### config.mk
export PLATFORM = asap7
export DESIGN_NAME = alu_writeback_stage_flat
export DESIGN_NICKNAME = d
export VERILOG_FILES = /design/src/rtl/alu_writeback_stage_if.sv /design/src/rtl/alu_writeback_stage.sv /design/src/flat_wrapper.sv
export SDC_FILE = /design/constraint.sdc
export NUM_CORES = 1
export LEC_CHECK = 0
export ABC_AREA = 1
export BUFFER_PORTS_ARGS = -buffer_cell BUFx2_ASAP7_75t_R
export CAP_MARGIN = 20
export CORE_AREA = 1.5 1.5 9.7 9.9
export CORNER = TC
export DETAILED_ROUTE_END_ITERATION = 16
export DIE_AREA = 0 0 11.2 11.4
export PLACE_DENSITY = 0.81
export SYNTH_ARGS = -nofsm -noshare
export SYNTH_HDL_FRONTEND = slang
export SYNTH_SLANG_ARGS = --single-unit
### constraint.sdc
# times in ps, capacitances in fF
create_clock -name clk -period 220 [get_ports clk]
set_input_delay 44 -clock clk [delete_from_list [all_inputs] [get_ports clk]]
set_output_delay 44 -clock clk [all_outputs]
set_load 2 [all_outputs]
### src/rtl/alu_writeback_stage_if.sv
// rtl/alu_writeback_stage_if.sv - ALU-result intake, register-file writeback and flag bundle
// Bypass port signals exist only when ALU_WB_BYPASS_EN is defined.
interface alu_writeback_stage_if #(
  parameter int DATA_W = 16,
  parameter int ADDR_W = 3,
  parameter int DEPTH  = 2
);
  localparam int CNT_W = $clog2(DEPTH) + 1;

  logic              in_valid;
  logic              in_ready;
  logic [DATA_W-1:0] in_rd;
  logic              in_z;
  logic              in_c;
  logic [ADDR_W-1:0] in_dst;
  logic              in_wflags;
  logic              wb_valid;
  logic              wb_ready;
  logic [DATA_W-1:0] wb_data;
  logic [ADDR_W-1:0] wb_addr;
  logic              flag_z;
  logic              flag_c;
  logic [CNT_W-1:0]  pending;
`ifdef ALU_WB_BYPASS_EN
  logic [ADDR_W-1:0] byp_addr;
  logic              byp_hit;
  logic [DATA_W-1:0] byp_data;

  modport master (
    output in_valid, in_rd, in_z, in_c, in_dst, in_wflags, wb_ready, byp_addr,
    input  in_ready, wb_valid, wb_data, wb_addr, flag_z, flag_c, pending, byp_hit, byp_data
  );
  modport slave (
    input  in_valid, in_rd, in_z, in_c, in_dst, in_wflags, wb_ready, byp_addr,
    output in_ready, wb_valid, wb_data, wb_addr, flag_z, flag_c, pending, byp_hit, byp_data
  );
`else
  modport master (
    output in_valid, in_rd, in_z, in_c, in_dst, in_wflags, wb_ready,
    input  in_ready, wb_valid, wb_data, wb_addr, flag_z, flag_c, pending
  );
  modport slave (
    input  in_valid, in_rd, in_z, in_c, in_dst, in_wflags, wb_ready,
    output in_ready, wb_valid, wb_data, wb_addr, flag_z, flag_c, pending
  );
`endif
endinterface

### src/rtl/alu_writeback_stage.sv
// rtl/alu_writeback_stage.sv - in-order retire queue from ALU to register file, flags committed at retire
// Optional operand-forwarding search enabled by defining ALU_WB_BYPASS_EN.
module alu_writeback_stage #(
  parameter int DATA_W = 16,
  parameter int ADDR_W = 3,
  parameter int DEPTH  = 2
) (
  input logic                  clk,
  input logic                  rst,
  alu_writeback_stage_if.slave bus
);
  localparam int PTR_W = $clog2(DEPTH);
  localparam int CNT_W = $clog2(DEPTH) + 1;

  logic [DATA_W-1:0] rd_mem_q  [DEPTH];
  logic [ADDR_W-1:0] dst_mem_q [DEPTH];
  logic [DEPTH-1:0]  z_mem_q;
  logic [DEPTH-1:0]  c_mem_q;
  logic [DEPTH-1:0]  wf_mem_q;

  logic [PTR_W-1:0]  rd_ptr_q, rd_ptr_d;
  logic [PTR_W-1:0]  wr_ptr_q, wr_ptr_d;
  logic [CNT_W-1:0]  count_q, count_d;
  logic              flag_z_q, flag_z_d;
  logic              flag_c_q, flag_c_d;

  logic push;
  logic pop;
  logic in_ready;
  logic wb_valid;

  // Readiness depends on registered occupancy only, so a full queue never passes through.
  assign in_ready = (count_q < CNT_W'(DEPTH));
  assign wb_valid = (count_q != '0);
  assign push     = bus.in_valid & in_ready;
  assign pop      = wb_valid & bus.wb_ready;

  assign bus.in_ready = in_ready;
  assign bus.wb_valid = wb_valid;
  assign bus.wb_data  = wb_valid ? rd_mem_q[rd_ptr_q]  : '0;
  assign bus.wb_addr  = wb_valid ? dst_mem_q[rd_ptr_q] : '0;
  assign bus.flag_z   = flag_z_q;
  assign bus.flag_c   = flag_c_q;
  assign bus.pending  = count_q;

  always_comb begin
    rd_ptr_d = rd_ptr_q;
    wr_ptr_d = wr_ptr_q;
    count_d  = count_q + CNT_W'(push) - CNT_W'(pop);
    flag_z_d = flag_z_q;
    flag_c_d = flag_c_q;
    if (push) begin
      wr_ptr_d = wr_ptr_q + PTR_W'(1);
    end
    if (pop) begin
      rd_ptr_d = rd_ptr_q + PTR_W'(1);
      if (wf_mem_q[rd_ptr_q]) begin
        flag_z_d = z_mem_q[rd_ptr_q];
        flag_c_d = c_mem_q[rd_ptr_q];
      end
    end
  end

  always_ff @(posedge clk or posedge rst) begin
    if (rst) begin
      rd_ptr_q <= '0;
      wr_ptr_q <= '0;
      count_q  <= '0;
      flag_z_q <= 1'b0;
      flag_c_q <= 1'b0;
      z_mem_q  <= '0;
      c_mem_q  <= '0;
      wf_mem_q <= '0;
      for (int i = 0; i < DEPTH; i++) begin
        rd_mem_q[i]  <= '0;
        dst_mem_q[i] <= '0;
      end
    end else begin
      rd_ptr_q <= rd_ptr_d;
      wr_ptr_q <= wr_ptr_d;
      count_q  <= count_d;
      flag_z_q <= flag_z_d;
      flag_c_q <= flag_c_d;
      if (push) begin
        rd_mem_q[wr_ptr_q]  <= bus.in_rd;
        dst_mem_q[wr_ptr_q] <= bus.in_dst;
        z_mem_q[wr_ptr_q]   <= bus.in_z;
        c_mem_q[wr_ptr_q]   <= bus.in_c;
        wf_mem_q[wr_ptr_q]  <= bus.in_wflags;
      end
    end
  end

`ifdef ALU_WB_BYPASS_EN
  logic              byp_hit;
  logic [DATA_W-1:0] byp_data;
  logic [PTR_W-1:0]  byp_idx;

  // Walk oldest to youngest so the last match wins; the head counts even while popping.
  always_comb begin
    byp_hit  = 1'b0;
    byp_data = '0;
    byp_idx  = '0;
    for (int i = 0; i < DEPTH; i++) begin
      byp_idx = rd_ptr_q + PTR_W'(i);
      if ((CNT_W'(i) < count_q) && (dst_mem_q[byp_idx] == bus.byp_addr)) begin
        byp_hit  = 1'b1;
        byp_data = rd_mem_q[byp_idx];
      end
    end
  end

  assign bus.byp_hit  = byp_hit;
  assign bus.byp_data = byp_data;
`endif
endmodule
### src/flat_wrapper.sv
// flat-port wrapper written by rule: the top's interface ports become plain ports
module alu_writeback_stage_flat 
#(
  parameter int DATA_W = 16,
  parameter int ADDR_W = 3,
  parameter int DEPTH  = 2
)
  (clk, rst, bus_in_valid, bus_in_rd, bus_in_z, bus_in_c, bus_in_dst, bus_in_wflags, bus_wb_ready, bus_in_ready, bus_wb_valid, bus_wb_data, bus_wb_addr, bus_flag_z, bus_flag_c, bus_pending);
  alu_writeback_stage_if #(.DATA_W(DATA_W), .ADDR_W(ADDR_W), .DEPTH(DEPTH)) bus_i ();
  input logic clk;
  input logic rst;
  input wire logic [$bits(bus_i.in_valid)-1:0] bus_in_valid;
  input wire logic [$bits(bus_i.in_rd)-1:0] bus_in_rd;
  input wire logic [$bits(bus_i.in_z)-1:0] bus_in_z;
  input wire logic [$bits(bus_i.in_c)-1:0] bus_in_c;
  input wire logic [$bits(bus_i.in_dst)-1:0] bus_in_dst;
  input wire logic [$bits(bus_i.in_wflags)-1:0] bus_in_wflags;
  input wire logic [$bits(bus_i.wb_ready)-1:0] bus_wb_ready;
  output wire logic [$bits(bus_i.in_ready)-1:0] bus_in_ready;
  output wire logic [$bits(bus_i.wb_valid)-1:0] bus_wb_valid;
  output wire logic [$bits(bus_i.wb_data)-1:0] bus_wb_data;
  output wire logic [$bits(bus_i.wb_addr)-1:0] bus_wb_addr;
  output wire logic [$bits(bus_i.flag_z)-1:0] bus_flag_z;
  output wire logic [$bits(bus_i.flag_c)-1:0] bus_flag_c;
  output wire logic [$bits(bus_i.pending)-1:0] bus_pending;
  assign bus_i.in_valid = bus_in_valid;
  assign bus_i.in_rd = bus_in_rd;
  assign bus_i.in_z = bus_in_z;
  assign bus_i.in_c = bus_in_c;
  assign bus_i.in_dst = bus_in_dst;
  assign bus_i.in_wflags = bus_in_wflags;
  assign bus_i.wb_ready = bus_wb_ready;
  assign bus_in_ready = bus_i.in_ready;
  assign bus_wb_valid = bus_i.wb_valid;
  assign bus_wb_data = bus_i.wb_data;
  assign bus_wb_addr = bus_i.wb_addr;
  assign bus_flag_z = bus_i.flag_z;
  assign bus_flag_c = bus_i.flag_c;
  assign bus_pending = bus_i.pending;
  alu_writeback_stage #(.DATA_W(DATA_W), .ADDR_W(ADDR_W), .DEPTH(DEPTH)) u_core (.clk(clk), .rst(rst), .bus(bus_i));
endmodule
Word-level counts from Yosys, hierarchy flattened --
Index checks and enable logic that the tools add are counted.
Storage, ports and cells: word-level logic and storage cells 56, output and inout port bits 25, register bits after elaboration 50, input port bits 26
Cells by class: bitwise logic cells 4, reductions and logical operators 4, magnitude comparators 7, add/subtract/negate cells 4, muxes and demuxes 25
Operator list (number):
- $mux W16 | 5
- $bwmux W32 | 1
- $demux W16 S1 | 1
- $mux W3 | 5
- $mux W1 | 7
- $bwmux W2 | 3
- $bwmux W6 | 1
- $ge A2 B2 Y1 const B | 2
- $lt A1 B2 Y1 const B | 2
- $not A1 Y2 | 2
- $demux W3 S1 | 1
- $add A1 B1 Y1 const B | 2
- $add A2 B1 Y2 | 1
- $and A1 B1 Y1 | 2
- $logic_and A1 B1 Y1 | 2
- $lt A2 B1 Y1 const B | 1
- $lt A2 B2 Y1 const B | 1
- $reduce_and A2 Y1 | 1
- $reduce_bool A2 Y1 | 1
- $sub A2 B1 Y2 | 1
- $demux W1 S1 | 1
- $ge A1 B1 Y1 const B | 1

Logic depth before layout (Yosys ltp) --
Gate-level depths: netlist of run 1.
depth in word-level cells 6, gate-level depth with buffers 6, mapped depth without buffers 5

Least setup slack after synthesis of run 1 --
OpenSTA, ideal clock, no wires.
path type register to output, start reg u_core.count_q[1], in the netlist u_core.bus.pending[1], end out bus_wb_addr[1], arrival time 182.1 ps, cell stages (with the launch flop) 5, path slack -6.1 ps, data required time 176.0 ps, path buffers 2, path through DFFASRHQNx1 -> BUFx6f -> NAND2x1 -> BUFx2 -> OA211x2
On the way: cells in the longest elaborated chain, start to end 2
Ends and longest elaborated chain:
- start, declared | line alu_writeback_stage.sv:23 | logic [CNT_W-1:0] count_q, count_d;
- start signal, assigned | line alu_writeback_stage.sv:81 | count_q <= count_d;
- $reduce_bool A2 Y1 | line alu_writeback_stage.sv:34 | assign wb_valid = (count_q != '0);
- net bus_wb_valid | line flat_wrapper.sv:20 | output wire logic [$bits(bus_i.wb_valid)-1:0] bus_wb_valid;
- $mux W3 | line alu_writeback_stage.sv:41 | assign bus.wb_addr = wb_valid ? dst_mem_q[rd_ptr_q] : '0;
- end, declared | line flat_wrapper.sv:22 | output wire logic [$bits(bus_i.wb_addr)-1:0] bus_wb_addr;
The timed path passes the listed nets, and every way through them passes these cells.

Worst setup path in the final report of run 1 --
start reg u_core.rd_ptr_q, end out bus_wb_data[9]
On the way: cells in the longest elaborated chain, start to end 5
Ends and longest elaborated chain:
- start, declared | line alu_writeback_stage.sv:21 | logic [PTR_W-1:0] rd_ptr_q, rd_ptr_d;
- start signal, assigned | line alu_writeback_stage.sv:79 | rd_ptr_q <= rd_ptr_d;
- $not A1 Y2 (not written as such) | line alu_writeback_stage.sv:40 | assign bus.wb_data = wb_valid ? rd_mem_q[rd_ptr_q] : '0;
- $mux W16 (not written as such) (3 in a row) | line alu_writeback_stage.sv:40
- $mux W16 | line alu_writeback_stage.sv:40
- end, declared | line flat_wrapper.sv:21 | output wire logic [$bits(bus_i.wb_data)-1:0] bus_wb_data;
Every way passes these cells. The select of a mux whose other input is x is not followed.

==> flow_metrics.env, run 1 <==
export IMPL_run_status="complete, but fails checks"
export IMPL_violations="negative setup slack"
export IMPL_powerDensity_nw_per_um2=35700
export IMPL_max_freq_ghz=3.42
export IMPL_maxSlewViolCount=0
export IMPL_drive_above_1_share_pct=53.8
export IMPL_power_mw=1.91
export IMPL_yosysUniqueCellTypes=20
export IMPL_ys_seq_area_share_pct=51.7
export IMPL_cp_end_kind="output port"
export IMPL_crit_start="u_core.rd_ptr_q$_DFFE_PP0P_"
export IMPL_reg2regPathDepth=8
export IMPL_hp_start="bus_wb_ready"
export IMPL_die_area_um2=128
export IMPL_die_w_um=11.2
export IMPL_grtUsageTotal_pct=7.01
export IMPL_clock_skew_ps=7.32
export IMPL_rsz0062_at_grt="true"
export IMPL_nNetsFinal=423
export IMPL_port_buffers=50
export IMPL_drtAntennaViolNets=0
export IMPL_p_leak_nw=40.0
export IMPL_start_util_pct=55.5
export IMPL_min_to="u_core.bus.flag_c$_DFFE_PP0P_"
export IMPL_gr_total_overflow=0
export IMPL_globalplace_congestion=0.546
export IMPL_fin_setup_tns_ps=-2855
export IMPL_crit_slowest_cell="DFFASRHQNx1"
export IMPL_final_min_clock_period_ps=293
export IMPL_htreeDepth=2
export IMPL_clock_latency_ps=59
export IMPL_yosys_warnings=1
export IMPL_max_slew_margin_pct=70.2
export IMPL_r2r_start="u_core.bus.pending[1]$_DFF_PP0_"
export IMPL_fillCellCount=274
export IMPL_die_h_um=11.4
export IMPL_fin_util_pct=81.1
export IMPL_synth_seq_cells=50
export IMPL_cts_tree="built"
export IMPL_critPathLaunchType="flip-flop"
export IMPL_synthCells=247
export IMPL_cts_buffers=5
export IMPL_clock_root_buffer="BUFx2"
export IMPL_num_rows=30
export IMPL_r2r_end="u_core.rd_mem_q[13]$_DFFE_PP0P_"
export IMPL_min_path_type="input port to flip-flop"
export IMPL_dp_hpwl_um=483
export IMPL_clock_tree_buffer_depth=2
export IMPL_n_antenna_cell=0
export IMPL_drtIter0Drc=47
export IMPL_min_path_cells=4
export IMPL_drt_first_pass_iters=4
export IMPL_cpPeakStageDelay_ps=77
export IMPL_critPathKind="flip-flop to output port"
export IMPL_reg2reg_slack_ps=-37
export IMPL_dpl_instance_area_um2=44.6
export IMPL_drt_total_wl_um=768
export IMPL_core_area_um2=66.0
export IMPL_wire_per_inst_um=1.68
export IMPL_clkTransAtPathRegs_ps=52
export IMPL_worst_slack_ps=-72.6
export IMPL_maxCapViolations=0
export IMPL_hold_viol_final=0
export IMPL_syn_area_per_cell_um2=0.149
export IMPL_period_share_pct=133
export IMPL_io_pins=51
export IMPL_crit_arrival_ps=249
export IMPL_grt_max_degree=51
export IMPL_vias=2710
export IMPL_setup_violations=67
export IMPL_worst_slew_pin_slew_ps=95.3
export IMPL_area_delta_synth_final_pct=45.9
export IMPL_grt_pass1_vias=2571
export IMPL_worstPathCellList="BUFx3 > NAND2x1 > OA211x2 > BUFx2"
export IMPL_netlist_area_um2=36.7
export IMPL_path_max_fanout=11
export IMPL_max_vdd_ir_drop_mv=9.78
export IMPL_remaining_drc_errors=0
export IMPL_grt_pass1_wl_mm=1.18
export IMPL_fin_area_um2=53.5
export IMPL_cts_sinks=50
export IMPL_worstPathRequired_ps=176
export IMPL_vias_per_cell=5.92
[flip-flops by register name, summed over array words and instances (netlist names)]
signal              flops
u_core.rd_mem_q        32
u_core.wf_mem_q         2
u_core.bus.pending      2
u_core.z_mem_q          2
u_core.rd_ptr_q         1
u_core.bus.flag_z       1
u_core.dst_mem_q        6
u_core.bus.flag_c       1
u_core.wr_ptr_q         1
u_core.c_mem_q          2
[cell type report]
class	count	area (um2)	share of cell area (%)
Inverter	27	1.31	2.45
Timing Repair Buffer	110	11.4	21.4
Multi-Input combinational cell	153	17.2	32.2
Clock inverter	3	0.306	0.572
Clock buffer	5	0.365	0.681
Tap cell	60	1.75	3.27
Tie cell	50	2.19	4.08
Sequential cell	50	19.0	35.4
[logic make-up (layout without fill, tap and decap cells)]
kind of cell / after synthesis / in the layout / share of synthesized area [%]
and+or+nand+nor: 78 / 78 / 19.1
AOI/OAI and AO/OA: 73 / 73 / 20.7
DFF: 50 / 50 / 51.7
buffers and inverters: 43 / 145 / 7.59
xor gates and xnor gates: 2 / 2 / 0.874
other: 1 / 50 / 0.119
[where the power goes]
group	switching, mW	internal (mW)
clock	0.0959	0.0323
combinational	0.495	0.687
sequential	0.139	0.461
[Yosys cell counts]
library cell   n  area (um2)
AO21x1        20        1.75
BUFx2          6       0.437
TIEHIx1        1      0.0437
OAI21x1        5       0.583
NAND2x1       44        3.85
NOR2x1        27        2.36
AND3x1         1      0.0875
XOR2x2         2       0.321
OA211x2       19        2.22
AO21x2         4       0.408
BUFx6f         5       0.729
AND2x2         3       0.262
OAI22x1        1       0.146
AOI21x1        2       0.233
INVx1         27        1.18
OA21x2        22        2.25
DFFASRHQNx1   50        19.0
NOR2x2         1       0.146
BUFx3          5       0.437
NAND2x2        2       0.292
[worst max path at each step]
stage,endpoint,cells after the start
final,bus_wb_data[9],4
after global routing,bus_wb_data[9],4
after CTS,bus_wb_data[4],4
after detailed placement,bus_wb_data[9],4
after global placement,bus_wb_data[6],4
after floorplan,u_core.c_mem_q[1]$_DFFE_PP0P_,5
[per-layer routing]
| layer | wire [um] | share of wire, % | GRT usage, % | vias up |
|---|---|---|---|---|
| M6 | 0 | 0 | 0 | 0 |
| M4 | 75 | 9.8 | 2.27 | 31 |
| M3 | 403 | 52 | 14.4 | 196 |
| M1 | - | - | - | 1040 |
| M5 | 32 | 4.2 | 2.11 | 0 |
| M7 | 0 | 0 | 0 | - |
| M2 | 256 | 33 | 15.3 | 1443 |
[through the flow]
| stage | hold WS, ps | std cells | setup slack, ps |
|---|---|---|---|
| after global routing | 10.1 | 458 | -82.4 |
| after CTS | 2.00 | 450 | -67.4 |
| after detailed placement | 66.2 | 406 | -1.26 |
| after global placement | 66.6 | 406 | 1.58 |
| final | 10.3 | 458 | -72.6 |
| after floorplan | 51.9 | 296 | -2.15 |
[worst max-delay path, delay by kind of cell, from the launching register on]
kind,cells,cell delay (ps)
flip-flops,1,77
buffers and inverters,2,59
AO/OA/AOI/OAI,1,39
AND/OR/NAND/NOR,1,12
[what timing repair did]
item | in CTS | in global routing
pin swaps | 6 | 1
endpoints found under the hold margin | 42 | 5
hold buffers | 22 | 1
setup buffers | 8 | 2
resized for setup | 65 | 49
endpoints found under the setup margin | 39 | 69
cloned | 6 | 5
[cell usage in the layout, fill, tap and decap left out]
cell type and n:
AND2x2 2, BUFx10 1, BUFx3 15, AOI21x1 2
AND3x1 1, AO21x2 4, INVx1 23, DFFASRHQNx1 50
INVx3 1, OAI21x1 5, NOR2x1 7, BUFx4f 2
INVx5 1, TIEHIx1 50, NAND2x2 21, BUFx2 61
OA21x2 22, NAND2x1 25, XOR2x2 2, OAI22x1 1
INVx4 3, INVx2 1, BUFx6f 33, NOR2x2 21
AND2x4 1, AO21x1 20, OA211x2 19, INVx6 1
BUFx12f 3
(Power assumes the default switching activity.)
==> run 2, diff against run 1 <==
Settings changed: CORE_AREA 1.5 1.5 9.7 9.9 to 1.5 1.5 9.4 9.6, DIE_AREA 0 0 11.2 11.4 to 0 0 10.9 11.1, PLACE_DENSITY 0.81 to 0.86.
Clock period 220 ps to 370 ps, I/O delays scaled along.
==> run 2 against run 1 <==
- the flow now finishes without violations
- combinational power decreased by 59%
- via count decreased by 11%
- worst setup slack improved by 93 ps
- flip-flop and latch count unchanged
- critical path depth unchanged
- register-to-register slack improved by 96 ps
- core utilization decreased by 9.8 points
- wire length decreased by 19%
- clock power decreased by 34%
- critical endpoint is now bus_wb_data[3]
- largest cell class unchanged
- highest routed layer unchanged
==> flow_metrics.env, run 2 (synthesis results as in run 1) <==
export IMPL_grt_max_degree=51
export IMPL_worstPathRequired_ps=296
export IMPL_r2r_start="u_core.bus.pending[1]$_DFF_PP0_"
export IMPL_layout_commonest_cell="BUFx2"
export IMPL_crit_start="u_core.rd_ptr_q$_DFFE_PP0P_"
export IMPL_dp_hpwl_um=441
export IMPL_die_w_um=10.9
export IMPL_p_leak_nw=26.3
export IMPL_drive_above_1_share_pct=34.4
export IMPL_min_path_type="input port to flip-flop"
export IMPL_core_area_um2=61.7
export IMPL_clock_latency_ps=57
export IMPL_ctsHoldBuffers=0
export IMPL_fin_setup_tns_ps=0
export IMPL_drt_first_pass_iters=3
export IMPL_die_area_um2=121
export IMPL_worst_slew_pin_slew_ps=218
export IMPL_die_h_um=11.1
export IMPL_maxCapViolations=0
export IMPL_nNetsFinal=368
export IMPL_cts_tree="built"
export IMPL_clock_tree_buffer_depth=2
export IMPL_reg_largest_list="u_core.rd_mem_q x32, u_core.dst_mem_q x6"
export IMPL_finalNonFillerCells=401
export IMPL_htreeDepth=2
export IMPL_max_vdd_ir_drop_mv=4.05
export IMPL_top_register="u_core.rd_mem_q"
export IMPL_hold_viol_final=0
export IMPL_cts_sinks=50
export IMPL_start_util_pct=59.4
export IMPL_final_min_clock_period_ps=350
export IMPL_dpl_cell_count=391
export IMPL_vias_per_cell=5.99
export IMPL_area_delta_synth_final_pct=20.0
export IMPL_cts_buffers=5
export IMPL_run_status="complete, no violations"
export IMPL_port_buffers=50
export IMPL_largest_reg_flops=32
export IMPL_rsz0062_at_grt="false"
export IMPL_crit_arrival_ps=276
export IMPL_grt_pass1_wl_mm=1.04
export IMPL_maxSlewViolCount=0
export IMPL_critPathKind="flip-flop to output port"
export IMPL_hp_start="bus_in_rd[2]"
export IMPL_gr_total_overflow=0
export IMPL_n_antenna_cell=0
export IMPL_powerDensity_nw_per_um2=20600
export IMPL_final_cell_mix="56 x BUFx2, 50 x DFFASRHQNx1, 50 x TIEHIx1"
export IMPL_clkTransAtPathRegs_ps=43
export IMPL_grtUsageTotal_pct=6.53
export IMPL_power_mw=0.908
export IMPL_post_place_ws_ps=52.9
export IMPL_clock_root_buffer="BUFx2"
export IMPL_drtAntennaViolNets=0
export IMPL_period_share_pct=94.5
export IMPL_vias=2402
export IMPL_wire_per_inst_um=1.55
export IMPL_grt_pass1_vias=2287
export IMPL_worst_slack_ps=20.3
export IMPL_setup_violations=0
export IMPL_globalplace_congestion=0.532
export IMPL_num_rows=29
export IMPL_remaining_drc_errors=0
export IMPL_path_max_fanout=42
export IMPL_io_pins=51
export IMPL_max_slew_margin_pct=32.0
export IMPL_drt_total_wl_um=623
export IMPL_critPathLaunchType="flip-flop"
export IMPL_max_freq_ghz=2.86
export IMPL_drtIter0Drc=78
export IMPL_cp_end_kind="output port"
export IMPL_clock_skew_ps=6.09
[run 2: what timing repair did]
item,CTS,global route
gates resized for setup,1,0
setup buffers,0,2
endpoints found under the setup margin,19,16
endpoints found under the hold margin,0,0
[run 2: layout make-up]
cell class / instances / area (um2)
repair buffers: 55 / 4.20
clock buffers: 8 / 0.816
multi-input cells: 153 / 15.0
well taps: 58 / 1.69
inverters: 27 / 1.20
tie cells: 50 / 2.19
fillers: 371 / 17.7
flip-flops and latches: 50 / 19.0
[run 2: path summary, 6_finish.rpt]
path                       cells after the start  slack (ps)                               to
setup / recovery                               4          20                   bus_wb_data[3]
hold / removal                                 2          30  u_core.rd_mem_q[18]$_DFFE_PP0P_
setup reg to reg                               5          59    u_core.z_mem_q[1]$_DFFE_PP0P_
hold reg to reg                                3          63    u_core.bus.flag_z$_DFFE_PP0P_
max in group asynchronous                      2         265   u_core.rd_mem_q[4]$_DFFE_PP0P_
min in group asynchronous                      2          58  u_core.rd_mem_q[11]$_DFFE_PP0P_
[run 2: worst max-delay path: stages (launching register included)]
cell and delay (ps):
DFFASRHQNx1 62, BUFx3 62, NAND2x1 19, OA211x2 43, BUFx2 23
[run 2: power by group]
group	total (mW)	switching, mW	internal (mW)
sequential	0.337	0.0620	0.275
combinational	0.487	0.236	0.251
clock	0.0850	0.0482	0.0367
total	0.908	0.346	0.562
[run 2: routing by layer]
| layer | vias to the layer above | GRT usage [%] | share of wire, % | wire length (um) |
|---|---|---|---|---|
| M7 | - | 0 | 0 | 0 |
| M2 | 1297 | 14.5 | 37 | 230 |
| M5 | 0 | 2.47 | 4.8 | 30 |
| M6 | 0 | 0 | 0 | 0 |
| M3 | 145 | 12.7 | 48 | 296 |
| M1 | 930 | - | - | - |
| M4 | 30 | 2.32 | 10 | 65 |
[run 2: per-stage QoR]
step           hold slack [ps]  instance area (um2)  utilization, %
6_report                  29.7                 44.0            71.3
3_3_place_gp              65.3                 43.0            69.6
5_1_grt                   26.0                 44.0            71.3
3_5_place_dp              66.0                 43.0            69.6
2_1_floorplan             67.8                 38.8               -
4_1_cts                   28.8                 43.8            71.0
==> run 3, diff against run 2 <==
Settings changed: ABC_CLOCK_PERIOD_IN_PS set to 370, CORE_AREA 1.5 1.5 9.4 9.6 to 1.5 1.5 11.9 12.1, DIE_AREA 0 0 10.9 11.1 to 0 0 13.4 13.6, PLACE_DENSITY 0.86 to 0.56.
==> run 3 against run 2 <==
- worst setup slack got worse by 4.0 ps
- final cell count increased by 4.2%
- clock skew fell by 0.61 ps
- die area up 51%
- largest power group unchanged
==> flow_metrics.env, run 3 (synthesis results as in run 1) <==
export IMPL_grtUsageTotal_pct=4.77
export IMPL_start_util_pct=34.5
export IMPL_area_delta_synth_final_pct=21.3
export IMPL_min_path_type="input port to flip-flop"
export IMPL_max_vdd_ir_drop_mv=5.74
export IMPL_fillCellCount=591
export IMPL_setup_violations=0
export IMPL_cts_sinks=50
export IMPL_reg_largest_list="u_core.rd_mem_q x32, u_core.dst_mem_q x6"
export IMPL_p_leak_nw=26.3
export IMPL_worstPathRequired_ps=296
export IMPL_final_min_clock_period_ps=354
export IMPL_whs_ps=30.4
export IMPL_hold_viol_final=0
export IMPL_top_register="u_core.rd_mem_q"
export IMPL_fin_setup_tns_ps=0
export IMPL_path_max_fanout=21
export IMPL_n_antenna_cell=0
export IMPL_route_m4_wl_um=66
export IMPL_remaining_drc_errors=0
export IMPL_dpl_cell_count=409
export IMPL_cp_end_kind="output port"
export IMPL_power_mw=0.909
export IMPL_grt_max_degree=51
export IMPL_dp_hpwl_um=472
export IMPL_clock_tree_buffer_depth=2
export IMPL_clkTransAtPathRegs_ps=44
export IMPL_die_area_um2=182
export IMPL_powerDensity_nw_per_um2=20400
export IMPL_grt_pass1_wl_mm=1.13
export IMPL_final_cell_mix="56 x BUFx2, 50 x DFFASRHQNx1, 50 x TIEHIx1"
export IMPL_drtAntennaViolNets=0
export IMPL_die_h_um=13.6
export IMPL_wl_m3_um=313
export IMPL_drt_total_wl_um=698
export IMPL_run_status="complete, no violations"
export IMPL_clock_root_buffer="BUFx2"
export IMPL_core_area_um2=106
export IMPL_htreeDepth=2
export IMPL_drtIter0Drc=32
export IMPL_grt_pass1_vias=2310
export IMPL_globalplace_congestion=0.492
export IMPL_post_place_ws_ps=49.3
export IMPL_period_share_pct=95.6
export IMPL_max_freq_ghz=2.83
export IMPL_drt_first_pass_iters=2
export IMPL_maxSlewViolCount=0
export IMPL_worst_slew_pin_slew_ps=227
export IMPL_io_pins=51
export IMPL_m2_length_um=287
export IMPL_critPathLaunchType="flip-flop"
export IMPL_worst_slack_ps=16.2
export IMPL_cts_tree="built"
export IMPL_clock_skew_ps=5.48
export IMPL_nNetsFinal=367
export IMPL_cts_buffers=5
export IMPL_layout_commonest_cell="BUFx2"
export IMPL_largest_reg_flops=32
export IMPL_die_w_um=13.4
export IMPL_wire_per_inst_um=1.67
export IMPL_crit_arrival_ps=280
export IMPL_vias_per_cell=5.75
export IMPL_critPathKind="flip-flop to output port"
export IMPL_max_slew_margin_pct=29.1
export IMPL_clock_latency_ps=57
export IMPL_num_rows=38
export IMPL_finalNonFillerCells=418
export IMPL_ctsHoldBuffers=0
export IMPL_rsz0062_at_grt="false"
export IMPL_drive_above_1_share_pct=34.2
export IMPL_maxCapViolations=0
export IMPL_vias=2403
export IMPL_port_buffers=50
export IMPL_gr_total_overflow=0
## run 3: repair_timing
item | CTS | global route
setup buffers | 0 | 1
pin swaps | 0 | 0
gates resized for setup | 1 | 0
endpoints found under the setup margin | 19 | 19
## run 3: worst paths after layout
kind | startpoint | to | slack [ps] | cells past startpoint
setup / recovery | u_core.bus.pending[1]$_DFF_PP0_ | bus_wb_data[3] | 16 | 3
hold / removal | bus_in_rd[1] | u_core.rd_mem_q[17]$_DFFE_PP0P_ | 30 | 2
setup reg to reg | u_core.bus.pending[1]$_DFF_PP0_ | u_core.rd_mem_q[8]$_DFFE_PP0P_ | 70 | 4
hold reg to reg | u_core.bus.flag_z$_DFFE_PP0P_ | u_core.bus.flag_z$_DFFE_PP0P_ | 63 | 3
max in group asynchronous | rst | u_core.rd_mem_q[20]$_DFFE_PP0P_ | 259 | 2
min in group asynchronous | rst | u_core.rd_mem_q[24]$_DFFE_PP0P_ | 62 | 2
## run 3: report_power, final
group | leakage, nW | switching, mW | internal, mW
registers | 9.04 | 0.0634 | 0.274
clock network | 0.955 | 0.0494 | 0.0368
logic | 16.3 | 0.234 | 0.250
## run 3: stage by stage
stage / utilization [%] / instance area [um2]
after floorplan: - / 38.8
after global placement: 40.9 / 43.5
after detailed placement: 40.9 / 43.5
after CTS: 41.7 / 44.4
after global routing: 41.8 / 44.5
final: 41.8 / 44.5
## run 3: worst max-delay path, cell delays in order (launching register included)
cell and delay [ps]:
DFFASRHQNx1 96, NAND2x2 46, OA211x2 55, BUFx2 23
## run 3: layout make-up
class	instances	area (um2)	area share, %
multi-input cells	153	15.0	33.6
well taps	76	2.22	4.98
inverters	27	1.20	2.69
repair buffers	54	4.17	9.37
tie cells	50	2.19	4.91
flip-flops and latches	50	19.0	42.6
clock buffers	8	0.816	1.83
## run 3: per-layer routing
layer / track usage, % / part of all wire [%] / vias up
M3: 9.05 / 45 / 110
M1: - / - / 928
M4: 2.28 / 9.5 / 30
M7: 0 / 0 / -
M2: 10.5 / 41 / 1335
M6: 0 / 0 / 0
M5: 1.59 / 4.3 / 0
